==> config.mk <==
export PLATFORM = asap7
export DESIGN_NAME = bus_sched_ctrl
export DESIGN_NICKNAME = d
export VERILOG_FILES = /design/src/rtl/bus_sched_ctrl.sv
export SDC_FILE = /design/constraint.sdc
export NUM_CORES = 1
export LEC_CHECK = 0
export ABC_CLOCK_PERIOD_IN_PS = 340
export BUFFER_PORTS_ARGS = -buffer_cell BUFx4_ASAP7_75t_R
export CORE_MARGIN = 1.5
export CORE_UTILIZATION = 54
export CORNER = TC
export DETAILED_ROUTE_END_ITERATION = 16
export PLACE_DENSITY = 0.79
export SETUP_SLACK_MARGIN = 5.0
export SLEW_MARGIN = 15
export SYNTH_ARGS = -nofsm -noshare
export SYNTH_HDL_FRONTEND = slang
export SYNTH_SLANG_ARGS = --single-unit
==> constraint.sdc <==
# times in ps, capacitances in fF
create_clock -name clk -period 340 [get_ports clk]
set_clock_uncertainty 15 [all_clocks]
set_input_delay 0 -clock clk [delete_from_list [all_inputs] [get_ports clk]]
set_output_delay 0 -clock clk [all_outputs]
set_load 2 [all_outputs]
==> src/rtl/bus_sched_ctrl.sv <==
// bus_sched_ctrl: round-robin grant controller for the four-master shared bus.
// A grant is held from address strobe until slave ready. A per-tenure burst
// limit makes a busy master yield, and an optional watchdog frees the bus when
// the selected slave never answers.
// Build option: define BUS_SCHED_TMO_EN to include the slave-ready watchdog.
// Without it, WAIT exits only on s_rdy and tmo_err/tmo_master read as zero.
//
// state | meaning
// IDLE  | no grant; arbitrate among req, starting after the last owner
// GRANT | grant held; owner may issue a transaction or release the bus
// WAIT  | transaction issued; grant frozen until s_rdy (or watchdog expiry)
module bus_sched_ctrl #(
   parameter int TMO_CYCLES = 255,
   parameter int CNT_W      = 8,
   parameter int BURST_MAX  = 4
) (
   input  logic       clk,
   input  logic       rst,
   input  logic [3:0] req,
   input  logic [3:0] m_as,
   input  logic       s_rdy,
   output logic [3:0] grnt,
   output logic [1:0] owner,
   output logic       busy,
   output logic       tmo_err,
   output logic [1:0] tmo_master
);

   localparam int              BC_W      = $clog2(BURST_MAX + 1);
   localparam logic [BC_W-1:0] BURST_LIM = BC_W'(BURST_MAX);

   typedef enum logic [1:0] {
      IDLE  = 2'd0,
      GRANT = 2'd1,
      WAIT  = 2'd2
   } state_t;

   state_t          state;
   logic [1:0]      last;
   logic [BC_W-1:0] burst_cnt;

   logic [1:0] pick;
   logic [1:0] cand;
   logic       req_any;
   logic       others_req;
   logic       burst_full;
   logic       do_grant;
   logic       do_wait;
   logic       do_done;
   logic       do_tmo;
   logic       do_rel;

   // Reject parameter values outside their legal ranges at elaboration.
   generate
      if (BURST_MAX < 1) begin : g_bad_burst
         $error("bus_sched_ctrl: BURST_MAX must be at least 1");
      end
      if ((TMO_CYCLES < 2) || ($clog2(TMO_CYCLES + 1) > CNT_W)) begin : g_bad_tmo
         $error("bus_sched_ctrl: TMO_CYCLES must be 2..2**CNT_W-1");
      end
   endgenerate

   // Round-robin pick: first requester scanning last+1, last+2, ... mod 4.
   always_comb begin
      pick    = last;
      cand    = last;
      req_any = 1'b0;
      for (int i = 1; i <= 4; i++) begin
         cand = last + 2'(i);
         if (!req_any && req[cand]) begin
            pick    = cand;
            req_any = 1'b1;
         end
      end
   end

`ifdef BUS_SCHED_TMO_EN
   localparam logic [CNT_W-1:0] TMO_LOAD = CNT_W'(TMO_CYCLES - 1);

   logic [CNT_W-1:0] timer;

   // Watchdog down-counter: loaded on WAIT entry, expiry when it reaches zero.
   always_ff @(posedge clk) begin
      if (rst) begin
         timer      <= '0;
         tmo_err    <= 1'b0;
         tmo_master <= 2'd0;
      end else begin
         tmo_err <= do_tmo;
         if (do_tmo) begin
            tmo_master <= owner;
         end
         if (do_wait) begin
            timer <= TMO_LOAD;
         end else if ((state == WAIT) && (timer != '0)) begin
            timer <= timer - CNT_W'(1);
         end
      end
   end
`else
   assign tmo_err    = 1'b0;
   assign tmo_master = 2'd0;
`endif

   // Per-cycle decisions for the current state; the FSM below registers them.
   always_comb begin
      others_req = |(req & ~grnt);
      burst_full = (burst_cnt == BURST_LIM);
      do_grant   = (state == IDLE) && req_any;
      do_wait    = (state == GRANT) && m_as[owner] && !s_rdy;
      do_done    = ((state == GRANT) && m_as[owner] && s_rdy) ||
                   ((state == WAIT) && s_rdy);
`ifdef BUS_SCHED_TMO_EN
      do_tmo     = (state == WAIT) && !s_rdy && (timer == '0);
`else
      do_tmo     = 1'b0;
`endif
      // A timeout release counts as an ordinary release for round-robin.
      do_rel     = ((state == GRANT) && !m_as[owner] &&
                    (!req[owner] || (burst_full && others_req))) || do_tmo;
   end

   // Scheduler FSM with registered grant, owner and busy.
   always_ff @(posedge clk) begin
      if (rst) begin
         state     <= IDLE;
         grnt      <= 4'b0000;
         owner     <= 2'd0;
         busy      <= 1'b0;
         last      <= 2'd3;
         burst_cnt <= '0;
      end else if (do_grant) begin
         grnt      <= 4'b0001 << pick;
         owner     <= pick;
         burst_cnt <= '0;
         busy      <= 1'b1;
         state     <= GRANT;
      end else if (do_rel) begin
         // Dropping to all-zero for one cycle keeps the master mux glitch-free.
         grnt  <= 4'b0000;
         last  <= owner;
         busy  <= 1'b0;
         state <= IDLE;
      end else begin
         if (do_wait) begin
            state <= WAIT;
         end
         if (do_done) begin
            state <= GRANT;
            // Saturate so a lone requester never wraps into a false yield.
            if (!burst_full) begin
               burst_cnt <= burst_cnt + BC_W'(1);
            end
         end
      end
   end

endmodule

==> results of run 1 <==
flip-flops by register name (all words and copies together) (netlist names):
register   cells
burst_cnt      3
busy           1
grnt           4
last           2
owner          2
state          2
cell usage in the layout (no fill, tap or decap), types with 4 or more instances in the layout:
master	n
NOR2x1	10
BUFx4	17
DFFHQNx1	14
OA211x2	4
OR3x1	4
AND3x1	7
BUFx2	9
NAND2x1	7
INVx1	18
AO21x1	10
AND2x2	9
OA21x2	4
AOI21x1	7
where the power goes:
part | total [mW] | internal, mW | switching [mW]
Sequential | 0.0699 | 0.0592 | 0.0106
Clock | 0.0312 | 0.0144 | 0.0167
Combinational | 0.0732 | 0.0371 | 0.0360
Total | 0.174 | 0.111 | 0.0634
cells in the mapped netlist (all sizes together), types with 2 or more instances:
library cell  instances  area share
DFFHQN               14        0.28
OR3                   4       0.024
AOI211                2       0.024
NAND2                 7       0.043
AO32                  3       0.027
AND4                  3       0.021
INV                  19       0.059
OA211                 4       0.032
BUF                   7       0.047
NOR2                 10       0.061
OA21                  4       0.028
AO221                 3       0.032
AND3                  7       0.043
OR2                   2       0.012
AND2                  9       0.055
AO21                 11       0.068
AOI21                 7       0.057
AND5                  2       0.016
metal layers:
metal / routed length, µm / vias to the layer above / track usage
M7: 0 / - / 0
M6: 0 / 0 / 0
M5: 7 / 0 / 0.0167
M2: 111 / 623 / 0.117
M3: 144 / 65 / 0.108
M4: 29 / 11 / 0.0226
M1: - / 470 / -
worst min-delay path, delay by kind of cell:
kind            cells  cell delay [ps]
compound gates      2               34
simple gates        1               24
buf+inv             1               22
path summary, 6_finish.rpt:
check | start | end | depth (start not counted)
hold / removal | req[0] | grnt[3]$_SDFFE_PP0P_ | 4
setup reg to reg | owner[0]$_SDFFE_PP0P_ | grnt[1]$_SDFFE_PP0P_ | 5
hold reg to reg | busy$_SDFFE_PP0P_ | busy$_SDFFE_PP0P_ | 2
setup / recovery | owner[0]$_SDFFE_PP0P_ | grnt[1]$_SDFFE_PP0P_ | 5
cell families after synthesis:
family	Yosys count	synth area share
simple gates	46	0.303
compound gates	37	0.305
buf+inv	26	0.106
flops	14	0.284
other cells	1	0.00305
metrics by stage:
stage	utilization	hold slack, ps	cell area [µm²]	worst slack [ps]
after floorplan	-	-2.83	14.4	80.6
after global placement	0.664	13.5	16.6	58.0
after detailed placement	0.664	14.0	16.6	52.6
after CTS	0.695	5.38	17.3	54.4
after global routing	0.695	4.92	17.3	44.8
final	0.695	5.35	17.3	55.0
cell type report:
| class | instances | area share |
|---|---|---|
| repair buffers | 23 | 0.125 |
| flip-flops and latches | 14 | 0.235 |
| clock buffers | 4 | 0.0193 |
| multi-input cells | 83 | 0.503 |
| inverters | 19 | 0.0488 |
| well taps | 36 | 0.0606 |
| tie cells | 3 | 0.00757 |
==> out/metrics.cfg, run 1 <==
[die]
fp.dieH_um = 8.16
ios = 21
rows = 18
fp.dieW_um = 8.16
fp.dieArea_um2 = 66.5
fp.coreArea_um2 = 24.9
initial_utilization = 0.576

[worst_setup_path]
critPathMostFrequentCell = AO21x1
worstPathCellList = NOR2x1 -> AO21x1 -> AO21x1 -> NAND3x2 -> AO32x2
worstPathMaxFanout = 11
r2r_setup_slack_ps = 55
worst_ep_arrival_time_ps = 302
crit_path_top_delay_cell = DFFHQNx1
critPathCaptureType = register
cp_top_family = compound AO/OA/AOI/OAI gates
criticalPathCategory = register to register
cp_num_buf_inv = 0
worstPathRequired_ps = 357
slowest_delay_ps = 93
worst_setup_path_start_kind = register

[routing]
routed_wl_um = 292
drc_errors = 0
ant_nets = 0
drt-initial-drc-count = 44
vias = 1169
dr.pass1.iters = 3
viasPerCell = 6.42
routedWlPerCell_um = 1.60

[hold_path]
hold_path_class = input pin to register

[power]
p_total_uw = 174
leakagePower_nw = 14.3
p_per_area_nw_per_um2 = 10000
irDropWorstVdd_mv = 4.18

[synthesis]
synth_flop_cell = DFFHQNx1
ys_ff_latch = 14
synth_seq_area_share = 0.284
synth_cell_type_count = 29
syn_area_per_cell_um2 = 0.116
synthCells = 124
async_reset_ff_frac = 0
synth_warnings = 1
synthesis.area_um2 = 14.4

[cells_and_area]
fillers = 143
nets = 158
drive_gt1_frac = 0.384
stdcell_count = 182
area_growth_pct = 20.7
antenna_cells = 0
multi_input_comb_area_um2 = 8.72
register_area_um2 = 4.08

[sta]
drv_slew = 0
min_period_over_period = 0.838
report.final.setup_viol = 0
worst_pin_slew_ps = 91.0
rsz0062_at_grt = no
fin_tns_setup_ps = 0
finalCriticalPeriod_ps = 285
hold_violations = 0
fmax_ghz = 3.51
slew_headroom = 0.716

[clocking]
clk_path_buf_depth = 2
htreeDepth = 1
post_cts_resized = 0
clkSlewWorstSetupHoldPaths_ps = 28
clockRootBuffer = BUFx2
cts.sinks = 14
cts_tree = built
cts_made_buffers = 3
post-cts-setup-buffer-count = 0
clk_latency_ps = 43
cts_hold_buf = 6

[placed_design]
dp.final_hpwl_um = 226
post-place-cells = 172
portBuffers = 17
gp_congestion = 0.504

[global_route]
grt_max_degree = 12
grt_pass1_wl_um = 480
overflow = 0
grt_pass1_vias = 1106
grt_use_total = 0.0545

[run]
drv_cap = 0

[run_status]
status = finished clean

Note: power is estimated with default switching activity, not from simulation.
==> inputs of run 2 (changes only) <==
--- a/config.mk
+++ b/config.mk
@@ -5,13 +5,14 @@
 export SDC_FILE = /design/constraint.sdc
 export NUM_CORES = 1
 export LEC_CHECK = 0
-export ABC_CLOCK_PERIOD_IN_PS = 340
+export ABC_AREA = 1
+export ABC_CLOCK_PERIOD_IN_PS = 263
 export BUFFER_PORTS_ARGS = -buffer_cell BUFx4_ASAP7_75t_R
 export CORE_MARGIN = 1.5
 export CORE_UTILIZATION = 54
 export CORNER = TC
 export DETAILED_ROUTE_END_ITERATION = 16
-export PLACE_DENSITY = 0.79
+export PLACE_DENSITY = 0.77
 export SETUP_SLACK_MARGIN = 5.0
 export SLEW_MARGIN = 15
 export SYNTH_ARGS = -nofsm -noshare
==> constraint.sdc (replaced) <==
# times in ps, capacitances in fF
create_clock -name clk -period 263 [get_ports clk]
set_clock_uncertainty 15 [all_clocks]
set_input_delay 0 -clock clk [delete_from_list [all_inputs] [get_ports clk]]
set_output_delay 0 -clock clk [all_outputs]
set_load 2 [all_outputs]
==> out/metrics.cfg, run 2 <==
[synthesis]
synth_cell_type_count = 29
ys_ff_latch = 14
syn_area_per_cell_um2 = 0.116
synthTopCellsByCount = NAND2x1 (25), INVx1 (23), AOI21x1 (18)
synth_seq_area_share = 0.225
synth_warnings = 1
post-synth-top-area-cell = DFFHQNx1
async_reset_ff_frac = 0
synthCells = 157
synth_top_area_frac = 0.225
synthesis.area_um2 = 18.2
yosysMostFrequentCell = NAND2x1
synth_flop_cell = DFFHQNx1
yosys-top-cells-area = DFFHQNx1 (22%), NAND2x1 (12%), AOI21x1 (12%)

[clocking]
cts.sinks = 14
clockRootBuffer = BUFx2
htreeDepth = 1
cts_hold_buf = 3
cts_tree = built
clk_latency_ps = 43
cts_made_buffers = 3
clk_path_buf_depth = 2
clkSlewWorstSetupHoldPaths_ps = 26

[sta]
holdWs_ps = -36.0
slew_headroom = 0.804
fmax_ghz = 3.37
min_period_over_period = 1.13
hold_violations = 8
finalCriticalPeriod_ps = 296
layout_setup_ws_ps = -33.4
drv_slew = 0
report.final.setup_viol = 14
worst_pin_slew_ps = 62.7
rsz0062_at_grt = yes

[cells_and_area]
largest_register_ffs = 4
drive_gt1_frac = 0.458
nets = 224
area_growth_pct = 38.4
regMostFlops = grnt
stdcell_count = 254
layout_commonest_cell = BUFx3
fillers = 154
mostFrequentLayoutCells = BUFx3 (33), INVx1 (19), AOI21x1 (18), BUFx4 (17), NAND2x1 (16)
antenna_cells = 0
reg.largest.list = grnt x4, burst_cnt x3

[routing]
viasPerCell = 5.85
wl_m4_um = 38
ant_nets = 0
drc_errors = 0
wl_m2_um = 143
drt-initial-drc-count = 11
vias = 1486
m3_length_um = 199
routed_wl_um = 387
routedWlPerCell_um = 1.52
dr.pass1.iters = 2

[die]
ios = 21
fp.dieW_um = 8.80
fp.dieH_um = 8.80
rows = 21
fp.dieArea_um2 = 77.4
initial_utilization = 0.555
fp.coreArea_um2 = 32.8

[placed_design]
detailedPlace.worstSlack_ps = -36.2
post-place-cells = 237
dp.final_hpwl_um = 309
gp_congestion = 0.514
portBuffers = 17

[global_route]
grt_max_degree = 10
grt_pass1_vias = 1452
overflow = 0
grt_pass1_wl_um = 640
grt_use_total = 0.0629

[worst_setup_path]
criticalPathCategory = register to register
worst_ep_arrival_time_ps = 314
worstPathMaxFanout = 5
worst_setup_path_start_kind = register
worstPathCellList = BUFx6f -> XOR2x2 -> INVx3 -> NOR2x2 -> BUFx3 -> AOI21x1 -> NAND2x1 -> NAND2x1 -> AOI21x1 -> NAND2x1 -> AOI21x1
slowest_delay_ps = 60
crit_path_top_delay_cell = DFFHQNx1
critPathCaptureType = register
worstPathRequired_ps = 281

[run]
drv_cap = 0

[power]
irDropWorstVdd_mv = 12.2
p_total_uw = 519
p_switching_uw = 236
swShare = 0.454
p_per_area_nw_per_um2 = 20600
combinationalPowerShare = 0.718
leakagePower_nw = 23.2
p_int_uw = 283
power_frac_seq = 0.205
clockPowerShare = 0.077

[run_status]
violations = negative hold slack, negative setup slack
status = complete, but fails checks

[hold_path]
hold_path_class = input pin to register

==> run 2: cell count changes in the layout (fill, tap and decap cells not counted), moves of 4 or more <==
cell and change:
BUFx3 +33, AOI21x1 +11, NAND2x2 +10, NAND2x1 +9, OAI21x1 +9, NAND3x1 +6, BUFx6f +5, AND2x2 -4
AND3x1 -4, OA211x2 -4
==> run 2: final timing paths <==
path,endpoint,cells after the start,from,slack [ps]
worst max-delay path,grnt[2]$_SDFFE_PP0P_,11,last[0]$_SDFFE_PP1P_,-33
worst min-delay path,grnt[1]$_SDFFE_PP0P_,2,rst,-36
worst max register to register,grnt[2]$_SDFFE_PP0P_,11,last[0]$_SDFFE_PP1P_,-33
worst min register to register,burst_cnt[2]$_SDFFE_PP0P_,2,burst_cnt[2]$_SDFFE_PP0P_,51
==> run 2: cells by family after synthesis <==
logic type	count (synthesis)	share of synthesized area
AO/OA/AOI/OAI	45	0.279
XOR/XNOR	2	0.0177
buffers and inverters	35	0.126
flip-flops	14	0.225
other	1	0.00241
AND/OR/NAND/NOR	60	0.350
==> run 2: worst max-delay path: cells and delay by family, from the launching register on <==
| family | cells | cell delay (ps) |
|---|---|---|
| buf+inv | 3 | 62 |
| flops | 1 | 60 |
| simple gates | 4 | 58 |
| compound gates | 3 | 45 |
| xor+xnor | 1 | 43 |
==> run 2: power groups by stage <==
stage,Clock [mW],Sequential (mW),Combinational (mW)
after global placement,0,0.109,0.326
final,0.0397,0.107,0.373
after global routing,0.0417,0.108,0.387
after detailed placement,0,0.109,0.331
after floorplan,0,0.104,0.254
after CTS,0.0399,0.107,0.364
==> run 2: per-stage QoR <==
step,instance area (µm²),util,setup TNS (ps)
floorplan,18.4,-,-140
global placement,23.0,0.703,-291
detailed placement,23.0,0.703,-329
CTS,24.7,0.755,-265
global route,25.2,0.768,-397
finish,25.2,0.768,-309
==> run 2: repair_timing <==
action,4_1_cts,5_1_grt
hold endpoints to repair,14,8
setup buffers,7,2
gates cloned,1,0
pin swaps,17,14
endpoints found under the setup margin,14,14
resized for setup,8,4
==> run 2: layout make-up <==
class	instances	area [µm²]	share of cell area
Multi-Input combinational cell	107	12.4	0.493
Inverter	26	1.40	0.0557
Sequential cell	14	4.08	0.162
Clock buffer	4	0.335	0.0133
Tap cell	42	1.22	0.0487
Tie cell	3	0.131	0.00522
Timing Repair Buffer	58	5.57	0.221
==> run 2: metal layers <==
metal	GRT usage	vias up	share of wire
M2	0.135	793	0.37
M7	0	-	0
M4	0.0202	8	0.098
M1	-	606	-
M3	0.137	79	0.51
M6	0	0	0
M5	0.0104	0	0.013
==> inputs of run 3 (changes only) <==
--- a/config.mk
+++ b/config.mk
@@ -9,10 +9,10 @@
 export ABC_CLOCK_PERIOD_IN_PS = 263
 export BUFFER_PORTS_ARGS = -buffer_cell BUFx4_ASAP7_75t_R
 export CORE_MARGIN = 1.5
-export CORE_UTILIZATION = 54
+export CORE_UTILIZATION = 55
 export CORNER = TC
 export DETAILED_ROUTE_END_ITERATION = 16
-export PLACE_DENSITY = 0.77
+export PLACE_DENSITY = 0.79
 export SETUP_SLACK_MARGIN = 5.0
 export SLEW_MARGIN = 15
 export SYNTH_ARGS = -nofsm -noshare
==> out/metrics.cfg, run 3 (synthesis gave the netlist of run 2 again) <==
[run_status]
status = complete, but fails checks
violations = negative hold slack, negative setup slack

[routing]
viasPerCell = 5.88
wl_m2_um = 154
vias = 1457
ant_nets = 0
routedWlPerCell_um = 1.57
drt-initial-drc-count = 18
routed_wl_um = 389
m3_length_um = 187
dr.pass1.iters = 2
drc_errors = 0
wl_m4_um = 38

[worst_setup_path]
worst_ep_arrival_time_ps = 311
criticalPathCategory = register to register
crit_path_end = grnt[2]$_SDFFE_PP0P_
r2r_start = last[0]$_SDFFE_PP1P_
worst_r2r_path_depth = 10
critPathCaptureType = register
slowest_delay_ps = 60
cp.depth = 10
worstPathCellList = BUFx6f -> XOR2x2 -> INVx3 -> NOR2x2 -> NOR2x2 -> NAND3x1 -> NAND2x1 -> AOI21x1 -> NAND2x1 -> AOI21x1
worstPathMaxFanout = 5
worstReg2RegEnd = grnt[2]$_SDFFE_PP0P_
cp_num_buf_inv = 2
worstPathRequired_ps = 279
cp_top_family = simple AND/OR/NAND/NOR gates
crit_path_top_delay_cell = DFFHQNx1
r2r_setup_slack_ps = -32
worstSetupStartpoint = last[0]$_SDFFE_PP1P_
worst_setup_path_start_kind = register

[cells_and_area]
largest_register_ffs = 4
stdcell_count = 248
nets = 220
utilization = 0.793
mostFrequentLayoutCells = BUFx3 (30), NAND2x1 (20), INVx1 (19), AOI21x1 (18), BUFx4 (17)
antenna_cells = 0
area_growth_pct = 35.0
drive_gt1_frac = 0.433
reg.largest.list = grnt x4, burst_cnt x3
fin_area_um2 = 24.5
regMostFlops = grnt
fillers = 150
layout_commonest_cell = BUFx3

[power]
leakagePower_nw = 22.5
irDropWorstVdd_mv = 11.6
p_per_area_nw_per_um2 = 20800

[global_route]
grt_pass1_vias = 1426
overflow = 0
grt_pass1_wl_um = 645
grt_use_total = 0.0648
grt_max_degree = 10

[placed_design]
detailedPlace.worstSlack_ps = -31.8
dp.final_hpwl_um = 312
dpl_cell_area_um2 = 22.8
gp_congestion = 0.497
portBuffers = 17
post-place-cells = 234

[clocking]
clk_latency_ps = 43
clockRootBuffer = BUFx2
clk_path_buf_depth = 2
cts_tree = built
clkSlewWorstSetupHoldPaths_ps = 27
htreeDepth = 1
cts.sinks = 14
cts_hold_buf = 3
cts_made_buffers = 3

[die]
fp.coreArea_um2 = 30.9
initial_utilization = 0.588
rows = 20
fp.dieW_um = 8.75
ios = 21
fp.dieArea_um2 = 76.5
fp.dieH_um = 8.75

[run]
drv_cap = 0

[hold_path]
hold_path_class = input pin to register

[sta]
layout_setup_ws_ps = -31.6
drv_slew = 0
fmax_ghz = 3.39
holdWs_ps = -36.9
min_period_over_period = 1.12
hold_violations = 8
rsz0062_at_grt = yes
finalCriticalPeriod_ps = 295
report.final.setup_viol = 13
worst_pin_slew_ps = 58.9
slew_headroom = 0.816

-- run 3: cell count changes in the layout (fill, tap and decap cells not counted), sizes merged --
cell,before,now
BUF,62,58
-- run 3: how the worst min path moves through the flow --
| stage | start | end | slack, ps | cells past startpoint |
|---|---|---|---|---|
| 2_1_floorplan | s_rdy | state[1]$_SDFFE_PP0P_ | 0.8 | 2 |
| 3_3_place_gp | rst | grnt[1]$_SDFFE_PP0P_ | 13 | 2 |
| 3_5_place_dp | rst | state[0]$_SDFFE_PP0P_ | 14 | 2 |
| 4_1_cts | rst | state[0]$_SDFFE_PP0P_ | -38 | 2 |
| 5_1_grt | rst | grnt[0]$_SDFFE_PP0P_ | -38 | 2 |
| 6_report | rst | grnt[2]$_SDFFE_PP0P_ | -37 | 2 |
-- run 3: worst reg2reg max path, stage delays in order (launching register included) --
cell,delay (ps)
DFFHQNx1,60
BUFx6f,28
XOR2x2,46
INVx3,15
NOR2x2,15
NOR2x2,22
NAND3x1,20
NAND2x1,12
AOI21x1,22
NAND2x1,15
AOI21x1,13
-- run 3: power breakdown --
group          internal, mW  total [mW]  switching [mW]
sequential           0.0913       0.106          0.0150
clock                0.0187      0.0401          0.0214
combinational         0.167       0.363           0.196
total                 0.277       0.509           0.232
-- run 3: layout make-up --
| class | instances | area (µm²) | area share |
|---|---|---|---|
| Tap cell | 40 | 1.17 | 0.0476 |
| Timing Repair Buffer | 54 | 5.09 | 0.207 |
| Tie cell | 3 | 0.131 | 0.00535 |
| Multi-Input combinational cell | 107 | 12.3 | 0.504 |
| Inverter | 26 | 1.37 | 0.0559 |
| Clock buffer | 4 | 0.335 | 0.0137 |
| Sequential cell | 14 | 4.08 | 0.166 |
-- run 3: routing by layer --
metal  global-route usage  up-vias  part of all wire
M5                 0.0175        0             0.023
M6                      0        0                 0
M4                 0.0186        7             0.098
M7                      0        -                 0
M3                  0.129       72              0.48
M1                      -      598                 -
M2                  0.150      780              0.40
-- run 3: per-stage QoR --
step	total power [mW]	setup TNS [ps]
5_1_grt	0.528	-388
2_1_floorplan	0.359	-140
6_report	0.509	-256
3_3_place_gp	0.430	-274
3_5_place_dp	0.435	-318
4_1_cts	0.505	-244
-- run 3: timing repair --
item / 4_1_cts / 5_1_grt
endpoints found under the hold margin: 13 / 8
gates resized for setup: 9 / 1
cloned: 2 / 0
pin swaps: 11 / 5
setup buffers: 4 / 1
setup endpoints to repair: 14 / 14
